--- config.mk ---
export PLATFORM = asap7
export DESIGN_NAME = clk_div_ctrl
export DESIGN_NICKNAME = d
export VERILOG_FILES = /design/src/rtl/clk_ctrl_pkg.sv /design/src/rtl/div_phase_counter.sv /design/src/rtl/clk_div_ctrl.sv
export SDC_FILE = /design/constraint.sdc
export NUM_CORES = 1
export LEC_CHECK = 0
export BUFFER_PORTS_ARGS = -buffer_cell BUFx2_ASAP7_75t_R
export CORE_UTILIZATION = 60
export CORNER = BC
export CTS_CLUSTER_DIAMETER = 5
export CTS_CLUSTER_SIZE = 12
export DETAILED_ROUTE_END_ITERATION = 6
export PLACE_DENSITY = 0.86
export SLEW_MARGIN = 20
export SYNTH_ARGS = -nofsm -noshare
export SYNTH_HDL_FRONTEND = slang
export SYNTH_SLANG_ARGS = --single-unit
--- constraint.sdc ---
# times in ps, capacitances in fF
create_clock -name clock -period 770 [get_ports clock]
set_clock_uncertainty 10 [all_clocks]
set_input_delay 115.5 -clock clock [delete_from_list [all_inputs] [get_ports clock]]
set_output_delay 115.5 -clock clock [all_outputs]
set_load 10 [all_outputs]
--- src/rtl/clk_ctrl_pkg.sv ---
// rtl/clk_ctrl_pkg.sv - shared state encoding and ratio helpers for the clock-divider controller
package clk_ctrl_pkg;

    typedef enum logic [1:0] {
        STOP = 2'd0,
        RUN  = 2'd1,
        PEND = 2'd2
    } state_e;

    localparam int unsigned MIN_DIV = 2;

    function automatic logic [31:0] clamp_div(input logic [31:0] n);
        return (n < MIN_DIV) ? 32'(MIN_DIV) : n;
    endfunction

    // High phase is the larger half so odd ratios get ceil(N/2) high cycles.
    function automatic logic [31:0] high_len(input logic [31:0] n);
        return (n + 32'd1) >> 1;
    endfunction

endpackage

--- src/rtl/div_phase_counter.sv ---
// rtl/div_phase_counter.sv - phase counter with registered div_clk/tick for the next-cycle ratio
module div_phase_counter
    import clk_ctrl_pkg::*;
#(
    parameter int CNT_W = 8
) (
    input  logic             clock,
    input  logic             reset,
    input  logic             run_i,
    input  logic             load_i,
    input  logic [CNT_W-1:0] ratio_i,
    output logic [CNT_W-1:0] cnt_o,
    output logic             div_clk_o,
    output logic             tick_o
);

    localparam logic [CNT_W-1:0] ONE = CNT_W'(1);

    logic [CNT_W-1:0] cnt_q, cnt_d;
    logic [CNT_W-1:0] high_w;
    logic             div_clk_q, div_clk_d;
    logic             tick_q, tick_d;

    assign high_w = CNT_W'(high_len(32'(ratio_i)));

    // run_i/load_i/ratio_i describe the coming cycle, so the output flops
    // always agree with the cnt value they are registered alongside.
    always_comb begin
        cnt_d = cnt_q + ONE;
        if (!run_i || load_i || (cnt_q >= (ratio_i - ONE))) begin
            cnt_d = '0;
        end
        div_clk_d = run_i && (cnt_d < high_w);
        tick_d    = run_i && (cnt_d == '0);
    end

    always_ff @(posedge clock or negedge reset) begin
        if (!reset) begin
            cnt_q     <= '0;
            div_clk_q <= 1'b0;
            tick_q    <= 1'b0;
        end else begin
            cnt_q     <= cnt_d;
            div_clk_q <= div_clk_d;
            tick_q    <= tick_d;
        end
    end

    assign cnt_o     = cnt_q;
    assign div_clk_o = div_clk_q;
    assign tick_o    = tick_q;

endmodule

--- src/rtl/clk_div_ctrl.sv ---
// rtl/clk_div_ctrl.sv - programmable divider controller; ratio/enable changes land on period boundaries
module clk_div_ctrl
    import clk_ctrl_pkg::*;
#(
    parameter int CNT_W       = 8,
    parameter int DEFAULT_DIV = 4
) (
    input  logic             clock,
    input  logic             reset,
    input  logic             cfg_valid,
    output logic             cfg_ready,
    input  logic [CNT_W-1:0] cfg_div,
    input  logic             cfg_en,
    output logic             div_clk,
    output logic             tick,
    output logic             busy,
    output logic [CNT_W-1:0] cur_div
);

    localparam logic [CNT_W-1:0] RESET_DIV = CNT_W'(clamp_div(32'(DEFAULT_DIV)));
    localparam logic [CNT_W-1:0] ONE       = CNT_W'(1);

    state_e           state_q, state_d;
    logic [CNT_W-1:0] cur_div_q, cur_div_d;
    logic [CNT_W-1:0] sh_div_q, sh_div_d;
    logic             sh_en_q, sh_en_d;
    logic [CNT_W-1:0] cnt;
    logic [CNT_W-1:0] cfg_div_clamped;
    logic             accept;
    logic             at_end;
    logic             load;
    logic             run;

    assign cfg_ready       = (state_q != PEND);
    assign busy            = (state_q == PEND);
    assign accept          = cfg_valid && cfg_ready;
    assign cfg_div_clamped = CNT_W'(clamp_div(32'(cfg_div)));
    assign at_end          = (cnt == (cur_div_q - ONE));

    always_comb begin
        state_d   = state_q;
        cur_div_d = cur_div_q;
        sh_div_d  = sh_div_q;
        sh_en_d   = sh_en_q;
        load      = 1'b0;
        if (accept) begin
            sh_div_d = cfg_div_clamped;
            sh_en_d  = cfg_en;
        end
        case (state_q)
            STOP: begin
                if (accept) begin
                    cur_div_d = cfg_div_clamped;
                    if (cfg_en) begin
                        state_d = RUN;
                        load    = 1'b1;
                    end
                end
            end
            RUN: begin
                // A request arriving on the last cycle skips PEND entirely.
                if (accept) begin
                    if (at_end) begin
                        cur_div_d = cfg_div_clamped;
                        state_d   = cfg_en ? RUN : STOP;
                        load      = cfg_en;
                    end else begin
                        state_d = PEND;
                    end
                end
            end
            PEND: begin
                if (at_end) begin
                    cur_div_d = sh_div_q;
                    state_d   = sh_en_q ? RUN : STOP;
                    load      = sh_en_q;
                end
            end
            default: state_d = STOP;
        endcase
        run = (state_d != STOP);
    end

    always_ff @(posedge clock or negedge reset) begin
        if (!reset) begin
            state_q   <= STOP;
            cur_div_q <= RESET_DIV;
            sh_div_q  <= '0;
            sh_en_q   <= 1'b0;
        end else begin
            state_q   <= state_d;
            cur_div_q <= cur_div_d;
            sh_div_q  <= sh_div_d;
            sh_en_q   <= sh_en_d;
        end
    end

    div_phase_counter #(
        .CNT_W(CNT_W)
    ) u_phase (
        .clock    (clock),
        .reset    (reset),
        .run_i    (run),
        .load_i   (load),
        .ratio_i  (cur_div_d),
        .cnt_o    (cnt),
        .div_clk_o(div_clk),
        .tick_o   (tick)
    );

    assign cur_div = cur_div_q;

endmodule

Yosys cells after proc, flatten, opt, wreduce, memory -nomap -nowiden --
Index checks and enable logic that the tools add are counted.
Word-level totals: register bits 29, word-level logic and storage cells 48
Operators by class: eq/ne operators 4, $lt $le $gt $ge 3, mux-type cells 21, reductions and logical operators 9, $add $sub $neg 4
Operator list (number):
- $mux W8 | 6
- $pmux W8 S3 | 1
- $sub A8 B1 Y8 const B | 2
- $mux W2 | 5
- $add A8 B1 Y9 const B | 1
- $add A8 B1 Y8 const B | 1
- $eq A8 B8 Y1 | 1
- $ge A8 B8 Y1 | 1
- $logic_not A8 Y1 | 1
- $lt A8 B2 Y1 const B | 1
- $lt A8 B8 Y1 | 1
- $mux W1 | 7
- $pmux W2 S3 | 1
- $logic_and A1 B1 Y1 | 3
- $pmux W1 S3 | 1
- $eq A2 B1 Y1 const B | 1
- $eq A2 B2 Y1 const B | 1
- $logic_not A2 Y1 | 1
- $logic_or A1 B1 Y1 | 2
- $ne A2 B2 Y1 const B | 1
- $reduce_bool A2 Y1 | 1
- $logic_not A1 Y1 | 1

Logic depth before layout (Yosys ltp) --
Gate-level depths: netlist of the first run.
depth after elaboration 12, depth in mapped cells 20, mapped depth without buffers 17

Modules after synthesis --
Synthesis of the first run repeated with hierarchy kept, for this count alone.
Unflattened totals: cell total of the unflattened synthesis 367, area total of the unflattened synthesis 47.414 µm²
Modules (own cells, without submodules):
- clk_div_ctrl | instances 1, seq. area each 7.203 µm², cells each 197, area an instance 25.602 µm²
- div_phase_counter | instances 1, seq. area each 3.791 µm², cells each 170, area an instance 21.812 µm²

Worst setup path before layout of the first run --
Ideal clock, no wire load.
path kind input to register, start in cfg_valid, end reg u_phase.div_clk_q, in the netlist u_phase.div_clk_o, buffers on the path 2, arrival time 467.0 ps, slack 277.7 ps, required time 744.7 ps, cell stages on the path 18, library setup time 15.3 ps, cell sequence BUFx2 > INVx1 > AO21x1 > AOI21x1 > NAND2x1 > AO21x1 > AOI221x1 > INVx3 > OR5x1 > OA21x2 > OR4x1 > AND5x1 > OA21x2 > AND3x1 > BUFx6f > OA22x2 > OA211x2 > AOI211x1
On the way: elaborated cells between the ends (all ways) 20
RTL lines:
- from (decl) | RTL line clk_div_ctrl.sv:10 | input logic cfg_valid,
- $logic_and A1 B1 Y1 (*) | RTL line clk_div_ctrl.sv:36 | assign accept = cfg_valid && cfg_ready;
- $mux W8 (on tied branches) | RTL line clk_div_ctrl.sv:62, clk_div_ctrl.sv:52
- $pmux W8 S3 (*) | RTL line clk_div_ctrl.sv:50 | case (state_q)
- named net cur_div_d[2] | RTL line clk_div_ctrl.sv:24 | logic [CNT_W-1:0] cur_div_q, cur_div_d;
- $sub A8 B1 Y8 (*) | RTL line div_phase_counter.sv:30 | if (!run_i || load_i || (cnt_q >= (ratio_i - ONE))) begin
- $ge A8 B8 Y1 (*) | RTL line div_phase_counter.sv:30
- $logic_or A1 B1 Y1 (*) | RTL line div_phase_counter.sv:30
- $mux W8 (*) | RTL line div_phase_counter.sv:30
- named net u_phase.cnt_d[5] | RTL line div_phase_counter.sv:19 | logic [CNT_W-1:0] cnt_q, cnt_d;
- $lt A8 B8 Y1 (*) | RTL line div_phase_counter.sv:33 | div_clk_d = run_i && (cnt_d < high_w);
- $logic_and A1 B1 Y1 (*) | RTL line div_phase_counter.sv:33
- named net u_phase.div_clk_d | RTL line div_phase_counter.sv:21 | logic div_clk_q, div_clk_d;
- to (signal assigned) | RTL line div_phase_counter.sv:44 | div_clk_q <= div_clk_d;
- to (decl) | RTL line div_phase_counter.sv:21
Mark *: on every way through the listed nets, which the timed path passes. The rest lies on a longest branch. A chain may end at the register's enable or synchronous reset.

Worst setup path in the final report of the first run --
start in cfg_valid, end reg u_phase.div_clk_q, in the netlist u_phase.div_clk_o
On the way: elaborated cells between the ends (all ways) 20
RTL lines (RTL line):
- $logic_and A1 B1 Y1 (*) | clk_div_ctrl.sv:36
- $mux W8 (on tied branches) | clk_div_ctrl.sv:62, clk_div_ctrl.sv:52
- $pmux W8 S3 (*) | clk_div_ctrl.sv:50
- named net cur_div_d[2] | clk_div_ctrl.sv:24
- $sub A8 B1 Y8 | div_phase_counter.sv:30
- $ge A8 B8 Y1 | div_phase_counter.sv:30
- $logic_or A1 B1 Y1 | div_phase_counter.sv:30
- $mux W8 | div_phase_counter.sv:30
- $lt A8 B8 Y1 (*) | div_phase_counter.sv:33
- $logic_and A1 B1 Y1 (*) | div_phase_counter.sv:33
- named net u_phase.div_clk_d | div_phase_counter.sv:21
Marks and branches as above.

==> results of run 1 <==
-- layer usage --
layer	global-route usage, %	part of all wire (%)
M7	0	0
M6	0	0
M5	2.98	3.6
M4	2.61	12
M3	20.2	49
M2	21.2	35
-- worst paths after layout --
check / startpoint / end / slack (ps) / depth (start not counted)
worst max register to register: state_q[1] / u_phase.div_clk_o / 224 / 16
min in group asynchronous: reset / sh_en_q / 77 / 1
max in group asynchronous: reset / cur_div[2] / 622 / 1
worst min register to register: sh_div_q[1] / sh_div_q[1] / 30 / 1
worst min-delay path: sh_div_q[1] / sh_div_q[1] / 30 / 1
worst max-delay path: cfg_valid / u_phase.div_clk_o / 220 / 17
-- state kept, by name, summed over array words and instances (netlist names) --
| signal | cells |
|---|---|
| u_phase.cnt_o | 8 |
| u_phase.tick_o | 1 |
| u_phase.div_clk_o | 1 |
| state_q | 2 |
| sh_div_q | 8 |
| cur_div | 8 |
| sh_en_q | 1 |
-- cells in the final DEF, fill, tap and decap left out, types with 4 or more instances in the layout --
master and n:
AO21x1 26, BUFx2 31, TIEHIx1 29, AOI211x1 8, NOR2x1 7, OR3x1 16, INVx1 29, AND2x2 28
NAND2x1 21, AND5x1 4, AOI21x1 5, AND4x1 7, OAI21x1 11, OA211x2 7, OA21x2 16, INVx2 5
XNOR2x2 18, AND3x1 20, XOR2x2 6, OR4x1 7, DFFASRHQNx1 29, OR2x2 9
-- stage by stage --
stage	setup WS (ps)	power (W)	utilization [%]	std cells	hold WS, ps
after global routing	212	0.000572	65.3	436	30.8
after CTS	226	0.000552	65.3	436	29.6
final	220	0.000555	65.3	436	29.7
after detailed placement	188	0.000519	64.5	428	29.5
after floorplan	278	0.000491	-	366	27.3
after global placement	200	0.000516	64.5	428	29.4
-- where the power goes --
| group | internal, W | leakage (nW) | switching [W] |
|---|---|---|---|
| clock network | 0.0000137 | 0.348 | 0.0000198 |
| logic | 0.000174 | 21.6 | 0.000235 |
| registers | 0.0000777 | 3.25 | 0.0000354 |
-- area by class of cell --
| type | instances | area (µm²) |
|---|---|---|
| multi-input combinational | 250 | 28.1 |
| fill | 383 | 24.5 |
| sequential | 29 | 11.0 |
| tap | 62 | 1.81 |
| timing repair buffer | 23 | 1.68 |
| inverter | 35 | 1.63 |
| tie | 29 | 1.27 |
| clock buffer | 8 | 0.583 |
-- critical path, cell delays in order --
cell and delay (ps):
BUFx2 19, INVx1 35, AO21x1 53, AOI21x1 33, NAND2x1 19, AO21x1 20
AOI221x1 27, INVx3 16, OR5x1 42, OA21x2 22, OR4x1 26, AND5x1 22
OA21x2 26, AND3x1 23, OA22x2 20, OA211x2 27, AOI211x1 10
-- cells by family (layout without fill, tap and decap cells) --
family,count (synthesis),in the layout
buffers and inverters,58,66
other,1,29
AO/OA/AOI/OAI,94,94
XOR/XNOR,25,25
flip-flops,29,29
adder cells (fa/ha/maj),2,2
AND/OR/NAND/NOR,129,129
==> flow_metrics.tcl, run 1 <==
set metrics [dict create \
    status "complete, no violations" \
    vias_per_cell 7.55 \
    vias 3293 \
    clock_latency_ps 37 \
    hold_class "reg -> reg" \
    port_buffers 23 \
    ant_nets 0 \
    fmax_mhz 1820 \
    htreeDepth 2 \
    io_pins 24 \
    core_um2 70.5 \
    crit_type "in -> reg" \
    grt_pass1_wl_mm 1.38 \
    syn_inst 338 \
    grt_max_degree 30 \
    drt-wirelength-per-cell_um 1.98 \
    die_area_um2 109 \
    tightest_slew_ps 102 \
    setup-tns-final_ps 0 \
    yosys.area_share.simple_pct 28.7 \
    drtIter0Drc 99 \
    async_flop_share_pct 100 \
    synthAdderAreaFrac_pct 0.612 \
    syn_area_um2 42.9 \
    diodes 0 \
    clock_path_buffers 2 \
    postCtsHoldBufs 0 \
    drive_above_1_share_pct 36.6 \
    synth_area_leaders "DFFASRHQNx1 (26%), XNOR2x2 (6.7%), AND2x2 (5.7%)" \
    grt_pass1_vias 2952 \
    cts_resized 0 \
    postCtsSetupBuffers 0 \
    ys_types 45 \
    timing.final.crit_period_ps 550 \
    crit_fanout 14 \
    synth_compound_area_share_pct 26.9 \
    cts.clk_slew.worst_paths_ps 20 \
    m4_wirelength_um 108 \
    yosysSeqAreaShare_pct 25.6 \
    synth-main-ff-cell "DFFASRHQNx1" \
    gp_congestion 0.632 \
    dpl_cell_area_um2 45.5 \
    hold_viol_final 0 \
    synth.top_cell.area_share_pct 25.6 \
    crit_required_ps 782 \
    grt_overflow_total 0 \
    endpoint_kind "flop" \
    p_per_area_nw_per_um2 12000 \
    grt_usage_pct 9.67 \
    cts_tree "built" \
    syn_area_per_cell_um2 0.127 \
    nets 385 \
    clock-sinks 29 \
    worstPathArrival_ps 562 \
    max_cap_violations 0 \
    rows 31 \
    postLayoutCellArea_um2 46.1 \
    yosysTopAreaCell "DFFASRHQNx1" \
    final-setup-viol-count 0 \
    synth_common_cells "DFFASRHQNx1 (29), INVx1 (29), AND2x2 (28)" \
    wl_m3_um 426 \
    cts_root_buffer "BUFx2" \
    dp_hpwl_um 659 \
    die_y_um 10.5 \
    drc_errors 0 \
    drt_wl_total_um 865 \
    slew_violations 0 \
    rsz0062_at_grt "false" \
    wl_m2_um 299 \
    max_slew_margin_pct 68.2 \
    syn_to_final_growth_pct 7.45 \
    p_leak_nw 25.2 \
    crit_path_start_kind "input pin" \
    ir_worst_vdd_v 0.00262 \
    die_x_um 10.5 \
    final.period_utilization_pct 71.4 \
    synth-seq-cells 29 \
    cts_made_buffers 5 \
    synth_comb_area_leader "simple AND/OR/NAND/NOR gates" \
    synth_xor_area_share_pct 9.39 \
    initial_core_util_pct 60.8 \
    drt-pass1-iter-count 4 \
    yosysWarnings 1 \
]
No activity file was read; power rests on OpenSTA's default activity.
==> run 2, diff against run 1 <==
==> constraint.sdc (replaced) <==
# times in ps, capacitances in fF
create_clock -name clock -period 530 [get_ports clock]
set_clock_uncertainty 10 [all_clocks]
set_input_delay 79.5 -clock clock [delete_from_list [all_inputs] [get_ports clock]]
set_output_delay 79.5 -clock clock [all_outputs]
set_load 10 [all_outputs]
==> run 2 against run 1 <==
  * Final area grew 1.5%
  * Global-route usage grew 0.30 points
  * Combinational power grew 50%
  * Flip-flop and latch count is the same
  * Clock power grew 45%
  * Sequential share of layout area shrank 0.36 points
  * Via count grew 1.1%
  * Die area is the same
  * Register-to-register slack lost 210 ps
  * Final cell count grew 1.8%
  * Power grew 46%
==> flow_metrics.tcl, run 2 (synthesized netlist as in run 1, its figures left out) <==
set metrics [dict create \
    cts_resized 0 \
    switching_share_pct 52.0 \
    hold_viol_final 0 \
    final_util_pct 66.3 \
    tightest_slew_ps 98.4 \
    grt_max_degree 30 \
    htreeDepth 2 \
    setup-tns-final_ps 0 \
    drc_errors 0 \
    wl_m3_um 437 \
    grt_pass1_vias 3090 \
    core_um2 70.5 \
    clock-sinks 29 \
    p_int_w 0.000390 \
    final_cell_mix "BUFx2 (31), INVx1 (29), DFFASRHQNx1 (29), TIEHIx1 (29), AND2x2 (28)" \
    cp_cell_sequence "AND5x2, AND5x1, NOR2x2, NAND2x2, AND2x2, OA211x2, OA21x2, INVx2, OR5x1, OA21x2, OR4x1, AND5x1, OA21x2, AND3x1, OA22x2, OA211x2, AOI211x1" \
    comb_power_share_pct 75.2 \
    drt_wl_total_um 874 \
    nets 393 \
    max_slew_margin_pct 69.3 \
    syn_to_final_growth_pct 9.08 \
    max_cap_violations 0 \
    crit_path_start_kind "flop" \
    p_leak_nw 26.1 \
    drive_above_1_share_pct 38.0 \
    vias_per_cell 7.50 \
    grt_usage_pct 9.98 \
    final.period_utilization_pct 97.5 \
    clock_path_buffers 2 \
    cts_root_buffer "BUFx2" \
    worst_path_max_delay_cell "DFFASRHQNx1" \
    drt-pass1-iter-count 4 \
    placed_cells 436 \
    reg2reg_from "cur_div[1]" \
    crit_type "reg -> reg" \
    final-setup-viol-count 0 \
    rows 31 \
    worstPathArrival_ps 530 \
    ant_nets 0 \
    initial_core_util_pct 60.8 \
    p_per_area_nw_per_um2 17400 \
    pwr-share-seq_pct 18.8 \
    timing.final.crit_period_ps 517 \
    crit_fanout 14 \
    gp_congestion 0.627 \
    final_common_cell "BUFx2" \
    postLayoutCellArea_um2 46.8 \
    die_x_um 10.5 \
    die_area_um2 109 \
    nFillCells 351 \
    critPathLaunch "cur_div[1]" \
    cts.clk_slew.worst_paths_ps 22 \
    drt-wirelength-per-cell_um 1.97 \
    die_y_um 10.5 \
    p_clk_share_pct 6.0 \
    drtIter0Drc 73 \
    rsz0062_at_grt "false" \
    dp_hpwl_um 673 \
    postCtsSetupBuffers 0 \
    postCtsHoldBufs 0 \
    hold_class "reg -> reg" \
    vias 3329 \
    slew_violations 0 \
    wl_m2_um 290 \
    cts_tree "built" \
    diodes 0 \
    port_buffers 23 \
    crit_required_ps 543 \
    dpl_cell_area_um2 46.2 \
    ir_worst_vdd_v 0.00433 \
    path_common_cell "OA21x2" \
    fin_cells 444 \
    io_pins 24 \
    cts_made_buffers 5 \
    grt_overflow_total 0 \
    p_switching_w 0.000422 \
    clock_latency_ps 38 \
    status "complete, no violations" \
    m4_wirelength_um 114 \
    cp_slowest_stage_delay_ps 66 \
    grt_pass1_wl_mm 1.41 \
    endpoint_kind "flop" \
    fmax_mhz 1940 \
    min-delay-start "sh_div_q[4]" \
]
## run 2: cell types whose count changed in the layout (fill, tap and decap cells not counted), sizes merged
cell and change:
BUF +8
## run 2: per-stage QoR
| step | hold WS [ps] | setup slack [ps] | total power [W] |
|---|---|---|---|
| floorplan | 27.3 | 44.2 | 0.000713 |
| global route | 32.2 | 3.72 | 0.000838 |
| CTS | 30.6 | 19.4 | 0.000808 |
| global placement | 29.8 | 30.7 | 0.000753 |
| finish | 30.7 | 13.4 | 0.000813 |
| detailed placement | 30.3 | 21.9 | 0.000760 |
## run 2: power groups by stage
stage                     registers, W  clock network [W]  logic, W
after global routing          0.000155          0.0000512  0.000632
final                         0.000153          0.0000486  0.000611
after detailed placement      0.000155                  0  0.000605
after CTS                     0.000152          0.0000485  0.000607
after floorplan               0.000134                  0  0.000579
after global placement        0.000154                  0  0.000599
## run 2: final timing paths
| kind | to | slack (ps) | cells past startpoint |
|---|---|---|---|
| setup / recovery | u_phase.div_clk_o | 13 | 17 |
| hold / removal | sh_div_q[4] | 31 | 1 |
| setup reg to reg | u_phase.div_clk_o | 13 | 17 |
| hold reg to reg | sh_div_q[4] | 31 | 1 |
| max in group asynchronous | cur_div[2] | 420 | 1 |
| min in group asynchronous | sh_div_q[6] | 43 | 1 |
## run 2: per-layer routing
layer,vias to the layer above,track usage [%]
M7,-,0
M6,0,0
M5,2,2.68
M4,42,2.28
M3,260,20.7
M2,1788,22.8
M1,1237,-
## run 2: worst max-delay path: cells and delay by family (launching register included)
| family | cells | cell delay [ps] |
|---|---|---|
| AND/OR/NAND/NOR | 9 | 254 |
| AO/OA/AOI/OAI | 7 | 151 |
| buffers and inverters | 1 | 14 |
| flip-flops | 1 | 66 |
## run 2: final cells by class
class                   count  area [µm²]  share of cell area, %
multi-input cells         250        28.1                   60.1
flip-flops and latches     29        11.0                   23.5
repair buffers             31        2.38                   5.08
well taps                  62        1.81                   3.87
inverters                  35        1.63                   3.49
tie cells                  29        1.27                   2.71
clock buffers               8       0.583                   1.25
==> run 3, diff against run 2 <==
--- a/config.mk
+++ b/config.mk
@@ -11,6 +11,7 @@
 export CTS_CLUSTER_DIAMETER = 5
 export CTS_CLUSTER_SIZE = 12
 export DETAILED_ROUTE_END_ITERATION = 6
+export GPL_TIMING_DRIVEN = 0
 export PLACE_DENSITY = 0.86
 export SLEW_MARGIN = 20
 export SYNTH_ARGS = -nofsm -noshare
==> run 3 against run 2 <==
  * Sequential share of layout area is 0.82 points lower
  * Sequential power is 12% lower
  * Utilization is 2.4 points higher
  * Worst hold slack better by 0.60 ps
  * Flip-flop and latch count stayed put
  * First-iteration DRC count is 27% lower
  * Critical endpoint unchanged
  * Largest power group unchanged
==> flow_metrics.tcl, run 3 (synthesized netlist as in run 1, its figures left out) <==
set metrics [dict create \
    reg2regPathDepth 20 \
    hold_viol_final 0 \
    port_buffers 22 \
    die_x_um 10.5 \
    core_um2 70.5 \
    drt-pass1-iter-count 3 \
    seq_area_um2 11.0 \
    final_common_cell "BUFx2" \
    final.period_utilization_pct 94.9 \
    hold_class "reg -> reg" \
    status "complete, no violations" \
    nets 407 \
    final_cell_mix "BUFx2 (41), INVx1 (29), DFFASRHQNx1 (29), TIEHIx1 (29), AND2x2 (28)" \
    diodes 0 \
    grt_pass1_wl_mm 1.38 \
    cts_tree "built" \
    crit_type "reg -> reg" \
    syn_to_final_growth_pct 13.0 \
    cts_made_buffers 5 \
    cts.clk_slew.worst_paths_ps 21 \
    fin_cells 458 \
    reg2reg_slack_ps 27 \
    nFillCells 377 \
    grt_pass1_vias 3037 \
    dp_hpwl_um 665 \
    initial_core_util_pct 60.8 \
    worstPathArrival_ps 517 \
    slew_violations 0 \
    drtIter0Drc 53 \
    whs_ps 31.3 \
    htreeDepth 2 \
    postCtsSetupBuffers 0 \
    grt_usage_pct 9.63 \
    max_cap_violations 0 \
    hold_path_end "sh_div_q[1]" \
    r2r-end "u_phase.div_clk_o" \
    drt-wirelength-per-cell_um 1.86 \
    die_y_um 10.5 \
    rsz0062_at_grt "false" \
    postCtsHoldBufs 0 \
    clock-sinks 29 \
    drc_errors 0 \
    gp_congestion 0.633 \
    p_leak_nw 27.6 \
    min-delay-start "sh_div_q[1]" \
    fmax_mhz 1990 \
    min_path_cells 1 \
    ir_worst_vdd_v 0.00390 \
    clock_path_buffers 2 \
    setup-tns-final_ps 0 \
    reg2reg_from "cur_div[2]" \
    placed_cells 450 \
    final-setup-viol-count 0 \
    max_slew_margin_pct 69.2 \
    grt_max_degree 30 \
    rows 31 \
    multi_input_area_um2 28.1 \
    cts_resized 0 \
    grt_overflow_total 0 \
    die_area_um2 109 \
    tightest_slew_ps 98.5 \
    ant_nets 0 \
    drt_wl_total_um 851 \
    io_pins 24 \
    crit_path_start_kind "flop" \
    final_util_pct 68.7 \
    post-place-ws_ps 36.4 \
    cts_root_buffer "BUFx2" \
    drive_above_1_share_pct 40.2 \
    clock_latency_ps 37 \
    p_per_area_nw_per_um2 17800 \
    vias_per_cell 7.22 \
    crit_fanout 10 \
    timing.final.crit_period_ps 503 \
    vias 3308 \
    endpoint_kind "flop" \
    crit_required_ps 544 \
    fin_ws_ps 27.2 \
]
run 3: worst max-delay path by stage:
stage | startpoint | endpoint | slack, ps | cells past startpoint
after global routing | cur_div[2] | u_phase.div_clk_o | 15 | 20
after floorplan | state_q[1] | u_phase.div_clk_o | 44 | 18
after detailed placement | cur_div[2] | u_phase.div_clk_o | 36 | 20
after global placement | cur_div[4] | u_phase.div_clk_o | 39 | 19
after CTS | cur_div[2] | u_phase.div_clk_o | 32 | 20
final | cur_div[2] | u_phase.div_clk_o | 27 | 20
run 3: stage by stage:
stage / total power, W / cell area (µm²)
floorplan: 0.000713 / 44.1
global placement: 0.000781 / 47.5
detailed placement: 0.000787 / 47.5
CTS: 0.000858 / 48.4
global route: 0.000888 / 48.4
finish: 0.000860 / 48.4
run 3: final cells by class:
| type | count | area share (%) |
|---|---|---|
| inverter | 35 | 3.37 |
| buffer | 23 | 4.33 |
| clock buffer | 8 | 1.96 |
| tap | 62 | 3.73 |
| sequential | 29 | 22.7 |
| multi-input combinational | 250 | 58.0 |
| timing repair buffer | 22 | 3.31 |
| tie | 29 | 2.62 |
run 3: routing by layer:
metal  track usage (%)  wire length, µm
M6                   0                0
M5                2.41               24
M7                   0                0
M4                1.98               85
M2                22.7              319
M3                19.7              421
run 3: critical path, stage by stage (launching register included):
cell,delay [ps]
DFFASRHQNx1,45
BUFx4f,19
AND5x2,33
XNOR2x1,19
AND3x1,24
AND2x4,21
BUFx6f,17
NAND2x1,13
AO21x1,20
AOI221x1,29
INVx3,16
OR5x1,43
OA21x2,24
OR4x1,26
AND5x1,21
OA21x2,19
AND3x1,15
BUFx6f,13
OA22x2,18
OA211x2,27
AOI211x1,11
run 3: power by group:
part	internal [W]	switching, W
registers	0.000113	0.0000222
logic	0.000280	0.000374
clock network	0.0000422	0.0000293
total	0.000435	0.000426
